[config.mk]
export PLATFORM = ihp-sg13g2
export DESIGN_NAME = mbist_bg_gen
export DESIGN_NICKNAME = d
export VERILOG_FILES = /design/src/rtl/mbist_pkg.sv /design/src/rtl/mbist_bg_pattern.sv /design/src/rtl/mbist_bg_gen.sv
export SDC_FILE = /design/constraint.sdc
export NUM_CORES = 1
export LEC_CHECK = 0
export BUFFER_PORTS_ARGS = -buffer_cell sg13g2_buf_4
export CAP_MARGIN = 10
export CORE_AREA = 24 24 87 90
export DETAILED_ROUTE_END_ITERATION = 10
export DIE_AREA = 0 0 111 114
export SYNTH_ARGS = -nofsm -noshare
export SYNTH_HDL_FRONTEND = slang
export SYNTH_SLANG_ARGS = --single-unit
[constraint.sdc]
create_clock -name clk -period 2.88 [get_ports clk]
set_input_delay 0 -clock clk [delete_from_list [all_inputs] [get_ports clk]]
set_output_delay 0 -clock clk [all_outputs]
set_load 0.05 [all_outputs]
[src/rtl/mbist_pkg.sv]
// Shared types and sizing helpers for the MBIST background generator.
// MBIST_BG_WALK_EN appends DATA_W walking-1 backgrounds.
package mbist_pkg;

    typedef enum logic [1:0] {
        IDLE,
        ACTIVE,
        DONE
    } bg_state_t;

    localparam int MAX_W = 1024;

    function automatic int num_bg(input int w);
        int l;
        l = $clog2(w);
`ifdef MBIST_BG_WALK_EN
        return 2 * l + 2 + w;
`else
        return 2 * l + 2;
`endif
    endfunction

    function automatic int idx_w(input int w);
        return $clog2(num_bg(w));
    endfunction

    // Bit i of a stripe at a given level is bit <level> of i.
    function automatic logic [MAX_W-1:0] stripe_pattern(
        input int level,
        input int width
    );
        logic [MAX_W-1:0] p;
        p = '0;
        for (int i = 0; i < MAX_W; i++) begin
            if (i < width) begin
                p[i] = 1'(i >> level);
            end
        end
        return p;
    endfunction

endpackage

[src/rtl/mbist_bg_pattern.sv]
// Combinational background index to data pattern lookup.
// MBIST_BG_WALK_EN adds the walking-1 branch after the solids.
module mbist_bg_pattern
    import mbist_pkg::*;
#(
    parameter  int DATA_W = 8,
    localparam int IDX_W  = idx_w(DATA_W)
) (
    input  logic [IDX_W-1:0]  idx,
    output logic [DATA_W-1:0] pattern
);

    localparam int L = $clog2(DATA_W);

    localparam logic [IDX_W-1:0] ZERO_IDX = IDX_W'(2 * L);
    localparam logic [IDX_W-1:0] ONES_IDX = IDX_W'(2 * L + 1);
`ifdef MBIST_BG_WALK_EN
    localparam logic [IDX_W-1:0] WALK_IDX = IDX_W'(2 * L + 2);
`endif

    logic [DATA_W-1:0] stripe;

    always_comb begin
        stripe  = DATA_W'(stripe_pattern(int'(idx >> 1), DATA_W));
        pattern = '0;
        unique case (1'b1)
            (idx < ZERO_IDX):
                pattern = stripe ^ {DATA_W{idx[0]}};
            (idx == ZERO_IDX):
                pattern = '0;
            (idx == ONES_IDX):
                pattern = '1;
`ifdef MBIST_BG_WALK_EN
            (idx > ONES_IDX):
                pattern = DATA_W'(1) << (idx - WALK_IDX);
`endif
            default:
                pattern = '0;
        endcase
    end

endmodule

[src/rtl/mbist_bg_gen.sv]
// Sequential MBIST data-background generator with start/next/abort control.
// MBIST_BG_WALK_EN enables the walking-1 backgrounds.
module mbist_bg_gen
    import mbist_pkg::*;
#(
    parameter  int DATA_W = 8,
    localparam int IDX_W  = idx_w(DATA_W)
) (
    input  logic              clk,
    input  logic              rst_n,
    input  logic              start,
    input  logic              next,
    input  logic              abort,
    input  logic              inv,
    output logic [IDX_W-1:0]  bg_idx,
    output logic [DATA_W-1:0] data_t,
    output logic              bg_valid,
    output logic              busy,
    output logic              last,
    output logic              done
);

    localparam int NUM_BG = num_bg(DATA_W);

    localparam logic [IDX_W-1:0] LAST_IDX = IDX_W'(NUM_BG - 1);

    bg_state_t         state;
    bg_state_t         state_nx;
    logic [IDX_W-1:0]  idx_nx;
    logic [DATA_W-1:0] pat_nx;
    logic [DATA_W-1:0] data_nx;
    logic              valid_nx;
    logic              last_nx;
    logic              done_nx;

    mbist_bg_pattern #(
        .DATA_W (DATA_W)
    ) u_pattern (
        .idx     (idx_nx),
        .pattern (pat_nx)
    );

    always_ff @(posedge clk or negedge rst_n) begin
        if (!rst_n) begin
            state    <= IDLE;
            bg_idx   <= '0;
            data_t   <= '0;
            bg_valid <= 1'b0;
            busy     <= 1'b0;
            last     <= 1'b0;
            done     <= 1'b0;
        end else begin
            state    <= state_nx;
            bg_idx   <= idx_nx;
            data_t   <= data_nx;
            bg_valid <= valid_nx;
            busy     <= valid_nx;
            last     <= last_nx;
            done     <= done_nx;
        end
    end

    // Index follows the state: zero on entry, held in DONE at the last index.
    always_comb begin
        state_nx = state;
        idx_nx   = '0;
        if (abort) begin
            state_nx = IDLE;
        end else begin
            unique case (state)
                IDLE: begin
                    if (start) begin
                        state_nx = ACTIVE;
                    end
                end
                ACTIVE: begin
                    idx_nx = bg_idx;
                    if (next && bg_idx == LAST_IDX) begin
                        state_nx = DONE;
                    end else if (next) begin
                        idx_nx = bg_idx + IDX_W'(1);
                    end
                end
                DONE: begin
                    idx_nx = LAST_IDX;
                    if (start) begin
                        state_nx = ACTIVE;
                        idx_nx   = '0;
                    end
                end
                default: begin
                    state_nx = IDLE;
                end
            endcase
        end
    end

    always_comb begin
        data_nx  = '0;
        valid_nx = 1'b0;
        last_nx  = 1'b0;
        done_nx  = 1'b0;
        unique case (state_nx)
            ACTIVE: begin
                data_nx  = pat_nx ^ {DATA_W{inv}};
                valid_nx = 1'b1;
                last_nx  = (idx_nx == LAST_IDX);
            end
            DONE: begin
                done_nx = 1'b1;
            end
            default: begin
                data_nx = '0;
            end
        endcase
    end

endmodule

## Word level (Yosys, flattened, before mapping)

Cells that the tools add are included.

- Logic and storage cells: 41
- Input bits: 6
- Flip-flop bits (word level): 16
- Output and inout port bits: 15

- Shifts and indexed selects: 8
- Reduce and logical (&&, ||, !) cells: 3
- Mux-type cells: 14
- Bitwise logic cells: 2
- Add/subtract/negate cells: 1
- Equal/unequal tests: 6
- $lt $le $gt $ge: 1

Operators with widths:

| operator | number |
|---|---|
| 8-bit case mux with 2 select lines | 1 |
| 8-bit bitwise XOR | 2 |
| 3-bit 2-to-1 mux | 4 |
| 3-bit by 2-bit right shift with 1-bit output, first input constant | 4 |
| 8-bit 2-to-1 mux | 1 |
| 3-bit == test, second input constant | 2 |
| 2-bit 2-to-1 mux | 3 |
| 3-bit case mux with 2 select lines | 1 |
| 2-bit by 1-bit == test with 1-bit output, second input constant | 2 |
| 2-bit == test, second input constant | 2 |
| 2-bit case mux with 2 select lines | 1 |
| 1-bit by 2-bit right shift with 1-bit output, first input constant | 2 |
| 2-bit by 2-bit right shift with 1-bit output, first input constant | 2 |
| 3-bit by 1-bit adder with 3-bit output, second input constant | 1 |
| 3-bit < comparator, second input constant | 1 |
| 1-bit 2-to-1 mux | 3 |
| 2-bit logical NOT | 1 |
| 2-bit OR reduction | 1 |
| 1-bit logical AND | 1 |

## Depth between registers and ports, before layout

Gate-level depths: netlist (run 1).

- Depth after elaboration: 10
- Gate-level depth with buffers: 7
- Depth with buffers taken out: 7

## By module

From an unflattened synthesis (run 1), not the netlist that was laid out.

- Cell total of the unflattened synthesis: 71
- Area total of the unflattened synthesis: 1286.4 um^2

By module, submodules not included:

| module | instances | area each (um^2) | sequential area each (um^2) | cells each |
|---|---|---|---|---|
| mbist_bg_gen | 1 | 1121.3 | 685.8 | 58 |
| mbist_bg_pattern | 1 | 165.1 | 0.0 | 13 |

## Least setup slack after synthesis (run 1)

Ideal clock, no wire load.

- Path type: register to register
- Start point: register bg_idx[0]
- End point: register data_t[4]
- Setup time: 116 ps
- Cell stages (with the launch flop): 7
- Path slack: 1478 ps
- Data required time: 2764 ps
- Arrival: 1286 ps
- Path buffers: 0
- Cell sequence: dfrbpq_1 -> nand2_2 -> a21o_1 -> and3_1 -> nor4_2 -> xnor2_1 -> and2_1

- Longest elaborated chain between the ends: 10

Ends and longest elaborated chain:

| item | RTL line | source |
|---|---|---|
| start, declared | mbist_bg_gen.sv:15 | `output logic [IDX_W-1:0] bg_idx,` |
| start signal, assigned | mbist_bg_gen.sv:54 | `bg_idx <= idx_nx;` |
| 3-bit by 1-bit adder with 3-bit output / 3-bit == test (equally long branches) | mbist_bg_gen.sv:81, mbist_bg_gen.sv:78 |  |
| 3-bit 2-to-1 mux / 1-bit logical AND (equally long branches) | mbist_bg_gen.sv:80, mbist_bg_gen.sv:78 |  |
| 3-bit 2-to-1 mux | mbist_bg_gen.sv:78 | `if (next && bg_idx == LAST_IDX) begin` |
| 3-bit case mux with 2 select lines | mbist_bg_gen.sv:70 | `unique case (state)` |
| 3-bit 2-to-1 mux | mbist_bg_gen.sv:67 | `if (abort) begin` |
| 3-bit by 2-bit right shift with 1-bit output | mbist_pkg.sv:36 | `p[i] = 1'(i >> level);` |
| 8-bit bitwise XOR | mbist_bg_pattern.sv:28 | `pattern = stripe ^ {DATA_W{idx[0]}};` |
| 8-bit case mux with 2 select lines | mbist_bg_pattern.sv:26 | `unique case (1'b1)` |
| 8-bit bitwise XOR | mbist_bg_gen.sv:105 | `data_nx = pat_nx ^ {DATA_W{inv}};` |
| 8-bit 2-to-1 mux (*) | mbist_bg_gen.sv:103 | `unique case (state_nx)` |
| named net data_nx[4] | mbist_bg_gen.sv:31 | `logic [DATA_W-1:0] data_nx;` |
| end signal, assigned | mbist_bg_gen.sv:55 | `data_t <= data_nx;` |
| end, declared | mbist_bg_gen.sv:16 | `output logic [DATA_W-1:0] data_t,` |

Mark *: on every way through the listed nets, which the timed path passes. The rest lies on a longest branch.

## Worst setup path in the final report (run 1)

- Start point: register bg_idx[0]
- End point: register data_t[7]

Same word-level chain as after synthesis.

==> qor.yml, run 1 <==
outcome: "complete, no violations"
final_area_um2: 1620
rows: 16
clock_latency_ps: 180
drt_iter0_drc: 46
dpl.hpwl_um: 1850
cp_slowest_cell: "dfrbpq_1"
coreArea_um2: 3800
syn-num-nets: 80
wl_per_cell_um: 22.4
required_ps: 2940
synth_cell_type_count: 25
first_pass_iters: 4
grt_max_degree: 9
worst_pin_slew_ps: 203
leakage_nw: 145
synthFlopType: "dfrbpq_1"
cts_root_buf: "buf_2"
cts_htree_levels: 1
vdd_drop_max_v: 0.000955
vias_per_cell: 5.61
rsz0062_at_grt: "no"
die_area_um2: 12700
whs_ps: 25.1
fin_crit_sh: 0.438
path_cells: "nand2_2 > a21o_1 > and3_1 > nor4_2 > buf_1 > xor2_1 > nor2_1"
numCtsBuffers: 3
clock_skew_ps: 13.6
drive_gt1_frac: 0.283
die_height_um: 114
endpoint_kind: "flop"
drv_cap: 0
critPathMaxStageDelay_ps: 260
synthToLayoutAreaGrowth_pct: 26.6
route.vias.total: 555
ant_nets: 0
setup_violations: 0
ys_ff_latch: 14
critPathBufInv: 1
hold_class: "input pin to asynchronous set/reset pin"
antenna_cells: 0
port_buffers: 20
antenna_found_initial: 0
cp.arrival_ps: 1320
synth_warnings: 1
start_kind: "flop"
syn_area_um2: 1280
start_util: 0.337
crit_fanout: 8
cts.sinks: 14
layout_min_cycle_time_ps: 1260
final_nets: 107
ioPinCount: 21
setup_tns_ps: 0
wl_metal3_um: 1090
drt-total-wl_um: 2220
wl_metal2_um: 1110
path_clk_slew_ps: 80
nWellTaps: 0
power_density_nw_per_um2: 251
worstSetupPathType: "flop to flop"
slew_viol_final: 0
place_congestion: 0.513
clockBufferDepth: 2
drv_fanout: 0
syn_avg_cell_area_um2: 17.3
detail_route.drc_violations: 0
post_cts_resized: 0
grt_pass1_vias: 597
grtUsageTotal: 0.0274
critPathTopFamily: "simple AND/OR/NAND/NOR gates"
max_slew_margin: 0.919
die_w_um: 111
cts_tree: "done"
metal4_length_um: 21
final_hold_viol_count: 0
synthCells: 74
placed_area_um2: 1580
fmax_mhz: 792
grt_pass1_wl_um: 3730
grt_remaining_overflow: 0
yosysSeqAreaShare: 0.535
p_total_uw: 407
## registers in the layout, indices dropped and copies added (netlist names)
signal and flops:
state 1, data_t 8, done 1, bg_idx 3, last 1
## routing by layer
layer   global-route usage  vias up  share of wire
Metal1                   -      301              -
Metal2              0.0663      246           0.50
Metal3              0.0460        8           0.49
Metal4                   0        0         0.0095
Metal5                   0        -              0
## cells by family after synthesis
logic type	Yosys count	synth area share
simple gates	35	0.253
flops	14	0.535
compound gates	10	0.0862
xor+xnor	7	0.0792
buf+inv	7	0.0325
mux	1	0.0141
## area by class of cell
class	instances	area [µm²]
Fill cell	239	2180
Sequential cell	14	686
Multi-Input combinational cell	53	555
Timing Repair Buffer	24	328
Clock buffer	3	27.2
Inverter	5	27.2
## stage by stage
stage	worst slack, ps	instances	utilization
5_1_grt	1500	99	0.427
2_1_floorplan	1480	74	-
3_5_place_dp	1660	95	0.416
3_3_place_gp	1670	95	0.416
4_1_cts	1620	99	0.427
6_report	1620	99	0.427
## worst reg2reg max path, delay by kind of cell (launching register included)
| kind | cells | stage delay (ps) |
|---|---|---|
| and+or+nand+nor | 4 | 370 |
| DFF | 1 | 260 |
| buffers and inverters | 1 | 220 |
| xor gates and xnor gates | 1 | 160 |
| AOI/OAI and AO/OA | 1 | 140 |
## worst paths after layout
check / end / cells after the start / slack [ps] / start
setup reg to reg: data_t[7]$_DFF_PN0_ / 7 / 1620 / bg_idx[0]$_DFF_PN0_
max in group asynchronous: data_t[0]$_DFF_PN0_ / 2 / 2570 / rst_n
setup / recovery: data_t[7]$_DFF_PN0_ / 7 / 1620 / bg_idx[0]$_DFF_PN0_
hold reg to reg: last$_DFF_PN0_ / 2 / 410 / bg_idx[0]$_DFF_PN0_
hold / removal: bg_idx[0]$_DFF_PN0_ / 1 / 30 / rst_n
min in group clk: last$_DFF_PN0_ / 3 / 30 / next
## timing repair
item | CTS | global route
endpoints found under the hold margin | 2 | 0
hold buffers | 1 | 0
setup buffers | 0 | 0
## synth_stat cells (2+ instances only)
master / number / share of area
a22oi_1: 2 / 0.017
and3_1: 2 / 0.020
dfrbpq_1: 14 / 0.53
inv_1: 5 / 0.021
o21ai_1: 3 / 0.021
a21o_1: 3 / 0.030
nand2_1: 6 / 0.034
xor2_1: 2 / 0.023
and2_1: 2 / 0.014
nand2b_1: 2 / 0.014
buf_1: 2 / 0.011
nor2b_1: 3 / 0.021
xnor2_1: 5 / 0.057
nor2_1: 12 / 0.068
## where the power goes
part | switching, mW | internal, mW
registers | 0.00406 | 0.275
clock network | 0.0363 | 0.0210
logic | 0.0428 | 0.0280
## placed cells by master (no fill, tap or decap), drive strengths merged
master       synthesis  final
a21o                 3      3
a21oi                1      1
a221oi               1      1
a22oi                2      2
and2                 2      2
and3                 2      2
buf                  2     26
dfrbpq              14     14
dlygate4sd3          0      1
inv                  5      5
mux2                 1      1
nand2                7      7
nand2b               3      3
nand3b               1      1
nor2                13     13
nor2b                4      4
nor3                 1      1
nor4                 1      1
o21ai                3      3
or3                  1      1
xnor2                5      5
xor2                 2      2
No activity file was read; power rests on OpenSTA's default activity.
==> run 2: changes to the inputs <==
==> constraint.sdc (replaced) <==
create_clock -name clk -period 1.1 [get_ports clk]
set_input_delay 0 -clock clk [delete_from_list [all_inputs] [get_ports clk]]
set_output_delay 0 -clock clk [all_outputs]
set_load 0.05 [all_outputs]
==> run 2 against run 1 <==
  * Clock skew fell by 11 ps
  * Hold slack got worse by 4.5 ps
  * Combinational power rose to 2.9 times the previous value
  * Wire length rose by 17%
  * The flow now finishes with violations (setup timing)
  * Global-route usage rose by 0.19 points
  * Largest cell class unchanged
  * Final cell count rose by 17%
==> qor.yml, run 2 (synthesis results as in run 1) <==
outcome: "complete, but fails checks"
violations: "setup timing"
start_util: 0.337  # unchanged
crit_fanout: 8  # unchanged
cp_slowest_cell: "dfrbpq_2"
antenna_cells: 0  # unchanged
detail_route.drc_violations: 0  # unchanged
whs_endpoint: "last$_DFF_PN0_"
dp_cells: 102  # +7.4%
critPathMaxStageDelay_ps: 220  # -40 ps
endpoint_kind: "flop"
grtUsageTotal: 0.0293  # +0.00189
highest_layer: "Metal4"
reg2reg_to: "data_t[4]$_DFF_PN0_"
wl_metal2_um: 1580  # +43%
cts_htree_levels: 1  # unchanged
die_height_um: 114  # unchanged
layout_min_cycle_time_ps: 1120  # -145 ps
antenna_found_initial: 0  # unchanged
cp.arrival_ps: 1180  # -140 ps
reg.largest.list: "data_t (8), bg_idx (3)"
worst_slack_ps: -17.9  # -1640 ps
vias_per_cell: 5.22  # -7.0%
metal4_length_um: 21  # unchanged
setup_violations: 2  # +2
fmax_mhz: 895  # +13%
clockBufferDepth: 2  # unchanged
required_ps: 1160  # -1780 ps
worst_pin_slew_ps: 218  # +14.6 ps
drv_fanout: 0  # unchanged
cts_tree: "done"
place_congestion: 0.492  # -4.0%
start_kind: "flop"
grt_max_degree: 9  # unchanged
drv_cap: 0  # unchanged
final_cell_mix: "buf_4 (20), buf_1 (16), nor2_1 (9), dfrbpq_1 (9), buf_2 (6)"
min_path_cells: 3
numCtsBuffers: 3  # unchanged
grt_pass1_wl_um: 4000  # +7.2%
cts.sinks: 14  # unchanged
final_cells: 116  # +17%
grt_pass1_vias: 638  # +6.9%
vdd_drop_max_v: 0.00355  # +270%
ant_nets: 0  # unchanged
clock_latency_ps: 170  # about the same
power_density_nw_per_um2: 611  # +140%
slew_viol_final: 0  # unchanged
hp-start: "next"
route.vias.total: 605  # +9.0%
ioPinCount: 21  # unchanged
cts_root_buf: "buf_2"
drive_gt1_frac: 0.388  # +0.105
wl_metal3_um: 992  # -9.0%
path_clk_slew_ps: 80  # about the same
final_common_cell: "buf_4"
dpl.hpwl_um: 1940  # +5.1%
rr_startpoint: "bg_idx[0]$_DFF_PN0_"
worstSetupPathType: "flop to flop"
drt-total-wl_um: 2590  # +17%
rsz0062_at_grt: "yes"
largest_register_ffs: 8  # unchanged
grt_remaining_overflow: 0  # unchanged
first_pass_iters: 3  # -1
r2r_slack_ps: -20  # -1640 ps
die_w_um: 111  # unchanged
coreArea_um2: 3800  # unchanged
leakage_nw: 135  # -7.0%
preCtsSetupSlack_ps: -3.85  # -1660 ps
synthToLayoutAreaGrowth_pct: 40.6
setup_tns_ps: -27.3  # -27.3 ps
r2r_cells: 7  # unchanged
path_cells: "nand2_2 > a21o_1 > and3_1 > nor4_2 > buf_8 > xnor2_1 > and2_1"
hold_class: "input pin to flop"
fin_crit_sh: 1.02  # +0.578
drt_iter0_drc: 28  # -39%
port_buffers: 20  # unchanged
max_slew_margin: 0.913  # -0.00582
regMostFlops: "data_t"
clock_skew_ps: 2.98  # -10.7 ps
wl_per_cell_um: 22.4  # -0.28%
final_nets: 123  # +15%
rows: 16  # unchanged
final_hold_viol_count: 0  # unchanged
nWellTaps: 0  # unchanged
die_area_um2: 12700  # unchanged
final_core_util: 0.474  # +0.0472
[run 2: changes by cell type in the layout (fill, tap and decap cells not counted), sizes merged]
cell,change
buf,+17
[run 2: power breakdown]
group	internal (mW)	total [mW]	switching, mW
clock network	0.0650	0.163	0.0981
logic	0.0876	0.208	0.120
registers	0.721	0.731	0.00989
[run 2: critical path, delay by kind of cell (launching register included)]
kind / cells / cell delay (ps)
flops: 1 / 220
simple gates: 4 / 430
compound gates: 1 / 140
xor+xnor: 1 / 80
buf+inv: 1 / 140
[run 2: worst max-delay path by stage]
| stage | from | to | slack, ps | depth (start not counted) |
|---|---|---|---|---|
| floorplan | done$_DFF_PN0_ | data_t[4]$_DFF_PN0_ | -190 | 6 |
| global placement | done$_DFF_PN0_ | data_t[4]$_DFF_PN0_ | 30 | 7 |
| detailed placement | done$_DFF_PN0_ | data_t[4]$_DFF_PN0_ | -4 | 7 |
| CTS | bg_idx[0]$_DFF_PN0_ | data_t[4]$_DFF_PN0_ | -2 | 7 |
| global route | bg_idx[0]$_DFF_PN0_ | data_t[4]$_DFF_PN0_ | -110 | 7 |
| finish | bg_idx[0]$_DFF_PN0_ | data_t[4]$_DFF_PN0_ | -20 | 7 |
[run 2: routing by layer]
metal   up-vias  global-route usage
Metal3        8              0.0415
Metal5        -                   0
Metal2      259              0.0814
Metal4        0                   0
Metal1      338                   -
[run 2: per-stage QoR]
| stage | total power [mW] | hold WS, ps | area, µm² |
|---|---|---|---|
| 2_1_floorplan | 0.858 | 52.7 | 1290 |
| 3_3_place_gp | 0.942 | 161 | 1660 |
| 3_5_place_dp | 0.945 | 163 | 1660 |
| 4_1_cts | 1.10 | 11.4 | 1730 |
| 5_1_grt | 1.14 | 4.45 | 1800 |
| 6_report | 1.10 | 20.5 | 1800 |
[run 2: cell type report]
cell class	count	area [µm²]
Fill cell	239	2000
Timing Repair Buffer	40	466
Multi-Input combinational cell	53	577
Inverter	5	30.8
Sequential cell	14	695
Clock buffer	4	34.5
[run 2: timing repair]
item,4_1_cts,5_1_grt
gates cloned,0,0
endpoints found under the setup margin,2,8
hold buffers,1,0
gates resized for setup,0,11
endpoints found under the hold margin,2,0
setup buffers,3,7
pin swaps,2,4
==> run 3: changes to the inputs <==
--- a/config.mk
+++ b/config.mk
@@ -10,6 +10,8 @@
 export CORE_AREA = 24 24 87 90
 export DETAILED_ROUTE_END_ITERATION = 10
 export DIE_AREA = 0 0 111 114
+export PLACE_DENSITY = 0.57
+export SLEW_MARGIN = 20
 export SYNTH_ARGS = -nofsm -noshare
 export SYNTH_HDL_FRONTEND = slang
 export SYNTH_SLANG_ARGS = --single-unit
==> run 3 against run 2 <==
  * The flow still finishes with violations (setup timing)
  * Maximum frequency rose by 0.54%
  * Count of clock-buffer cells in the layout is the same
  * Global-route usage rose by 0.058 points
  * First-iteration DRC count unchanged
  * Sequential share of layout area up 1.6 points
  * Hold slack gained 1.6 ps
  * Critical path type unchanged
  * Critical endpoint unchanged
  * Largest power group unchanged
  * Highest routed layer is now Metal5
==> qor.yml, run 3 (synthesis results as in run 1) <==
start_util: 0.337  # unchanged
vdd_drop_max_v: 0.00241  # -32%
rsz0062_at_grt: "yes"
final_cells: 111  # -4.3%
antenna_cells: 0  # unchanged
cp_slowest_cell: "dfrbpq_2"
power_density_nw_per_um2: 629  # +2.9%
cts.sinks: 14  # unchanged
port_buffers: 20  # unchanged
clock_skew_ps: 3.19  # +0.213 ps
ant_nets: 0  # unchanged
slew_viol_final: 0  # unchanged
dp_cells: 101  # -0.98%
grt_max_degree: 9  # unchanged
p_sw_uw: 223  # -2.3%
final_core_util: 0.455  # -0.0191
worst_pin_slew_ps: 214  # -3.47 ps
dpl.hpwl_um: 2030  # +4.7%
placed_area_um2: 1630  # -1.3%
critPathBufInv: 1  # unchanged
final_area_um2: 1730  # -4.0%
antenna_found_initial: 0  # unchanged
clock_latency_ps: 170  # about the same
outcome: "complete, but fails checks"
drt-total-wl_um: 2530  # -2.7%
fmax_mhz: 899  # +0.54%
internal_power_uw: 866  # -0.95%
route.vias.total: 611  # +0.99%
critPathMaxStageDelay_ps: 220  # about the same
pwr-share-clk: 0.147  # about the same
path_cells: "nand2_2 > a21o_1 > and3_1 > nor4_2 > buf_2 > xnor2_1 > and2_1"
largest_register_ffs: 8  # unchanged
place_congestion: 0.503  # +2.1%
swShare: 0.205  # -0.00223
wl_metal2_um: 1360  # -14%
leakage_nw: 137  # +1.7%
clockBufferDepth: 2  # unchanged
grt_pass1_vias: 649  # +1.7%
first_pass_iters: 4  # +1
crit_fanout: 5  # -3
wl_per_cell_um: 22.7  # +1.7%
grt_pass1_wl_um: 4100  # +2.5%
die_area_um2: 12700  # unchanged
final_nets: 118  # -4.1%
final_hold_viol_count: 0  # unchanged
regMostFlops: "data_t"
synthToLayoutAreaGrowth_pct: 34.9
pwr-share-seq: 0.671  # +0.008
cts_root_buf: "buf_2"
drt_iter0_drc: 28  # unchanged
detail_route.drc_violations: 0  # unchanged
rows: 16  # unchanged
whs_ps: 22.1  # +1.62 ps
vias_per_cell: 5.50  # +5.5%
coreArea_um2: 3800  # unchanged
wl_metal3_um: 1100  # +11%
path_clk_slew_ps: 80  # about the same
start_kind: "flop"
violations: "setup timing"
final_cell_mix: "buf_4 (20), buf_1 (14), nor2_1 (11), dfrbpq_1 (9)"
fin_crit_sh: 1.01  # -0.00542
preCtsSetupSlack_ps: -11.8  # -7.99 ps
critPathTopFamily: "simple AND/OR/NAND/NOR gates"
layout_min_cycle_time_ps: 1110  # -5.96 ps
comb_power_share: 0.182  # -0.006
worst_slack_ps: -12.0  # +5.96 ps
grt_remaining_overflow: 0  # unchanged
ioPinCount: 21  # unchanged
max_slew_margin: 0.915  # +0.00138
setup_violations: 1  # -1
die_w_um: 111  # unchanged
die_height_um: 114  # unchanged
drv_fanout: 0  # unchanged
cp.arrival_ps: 1170  # about the same
reg.largest.list: "data_t (8), bg_idx (3)"
hold_class: "input pin to flop"
worstSetupPathType: "flop to flop"
n_fill_cell: 240  # +0.42%
cts_htree_levels: 1  # unchanged
drv_cap: 0  # unchanged
grtUsageTotal: 0.0299  # +0.000575
endpoint_kind: "flop"
final_common_cell: "buf_4"
numCtsBuffers: 3  # unchanged
required_ps: 1160  # about the same
nWellTaps: 0  # unchanged
cts_tree: "done"
metal4_length_um: 61  # +190%
drive_gt1_frac: 0.333  # -0.0546
-- run 3: layout make-up --
| class | count | area, µm² | area share |
|---|---|---|---|
| Timing Repair Buffer | 35 | 410 | 0.237 |
| Clock buffer | 4 | 34.5 | 0.0199 |
| Inverter | 5 | 27.2 | 0.0157 |
| Sequential cell | 14 | 695 | 0.401 |
| Multi-Input combinational cell | 53 | 564 | 0.326 |
-- run 3: per-stage QoR --
stage | TNS (ps) | total power [mW]
final | -12.0 | 1.09
after global placement | 0 | 0.938
after floorplan | -1020 | 0.858
after detailed placement | -12.7 | 0.940
after CTS | -13.5 | 1.10
after global routing | -464 | 1.13
-- run 3: power by group through the flow --
stage,clock network [mW],registers [mW],logic [mW]
floorplan,0,0.797,0.0615
global placement,0,0.746,0.193
detailed placement,0,0.746,0.194
CTS,0.169,0.730,0.200
global route,0.185,0.729,0.215
finish,0.160,0.730,0.198
-- run 3: worst paths after layout --
path	from	endpoint	slack, ps	cells past startpoint
max reg2reg	bg_idx[0]$_DFF_PN0_	data_t[4]$_DFF_PN0_	-10	7
max in group asynchronous	rst_n	data_t[2]$_DFF_PN0_	790	2
min	next	last$_DFF_PN0_	20	3
min reg2reg	done$_DFF_PN0_	last$_DFF_PN0_	370	3
min in group asynchronous	rst_n	done$_DFF_PN0_	30	1
max	bg_idx[0]$_DFF_PN0_	data_t[4]$_DFF_PN0_	-10	7
-- run 3: worst reg2reg max path: stages (launching register included) --
cell and delay (ps):
dfrbpq_2 220, nand2_2 60, a21o_1 140, and3_1 100, nor4_2 150, buf_2 150
xnor2_1 100, and2_1 90
-- run 3: per-layer routing --
| metal | up-vias | GRT usage | share of wire |
|---|---|---|---|
| Metal1 | 325 | - | - |
| Metal2 | 266 | 0.0787 | 0.54 |
| Metal3 | 18 | 0.0455 | 0.43 |
| Metal4 | 2 | 0 | 0.024 |
| Metal5 | - | 0 | 0.0012 |
-- run 3: timing repair --
item,4_1_cts,5_1_grt
cloned,0,0
setup endpoints to repair,5,9
pin swaps,2,2
hold buffers,1,0
gates resized for setup,0,3
endpoints found under the hold margin,2,0
setup buffers,4,2
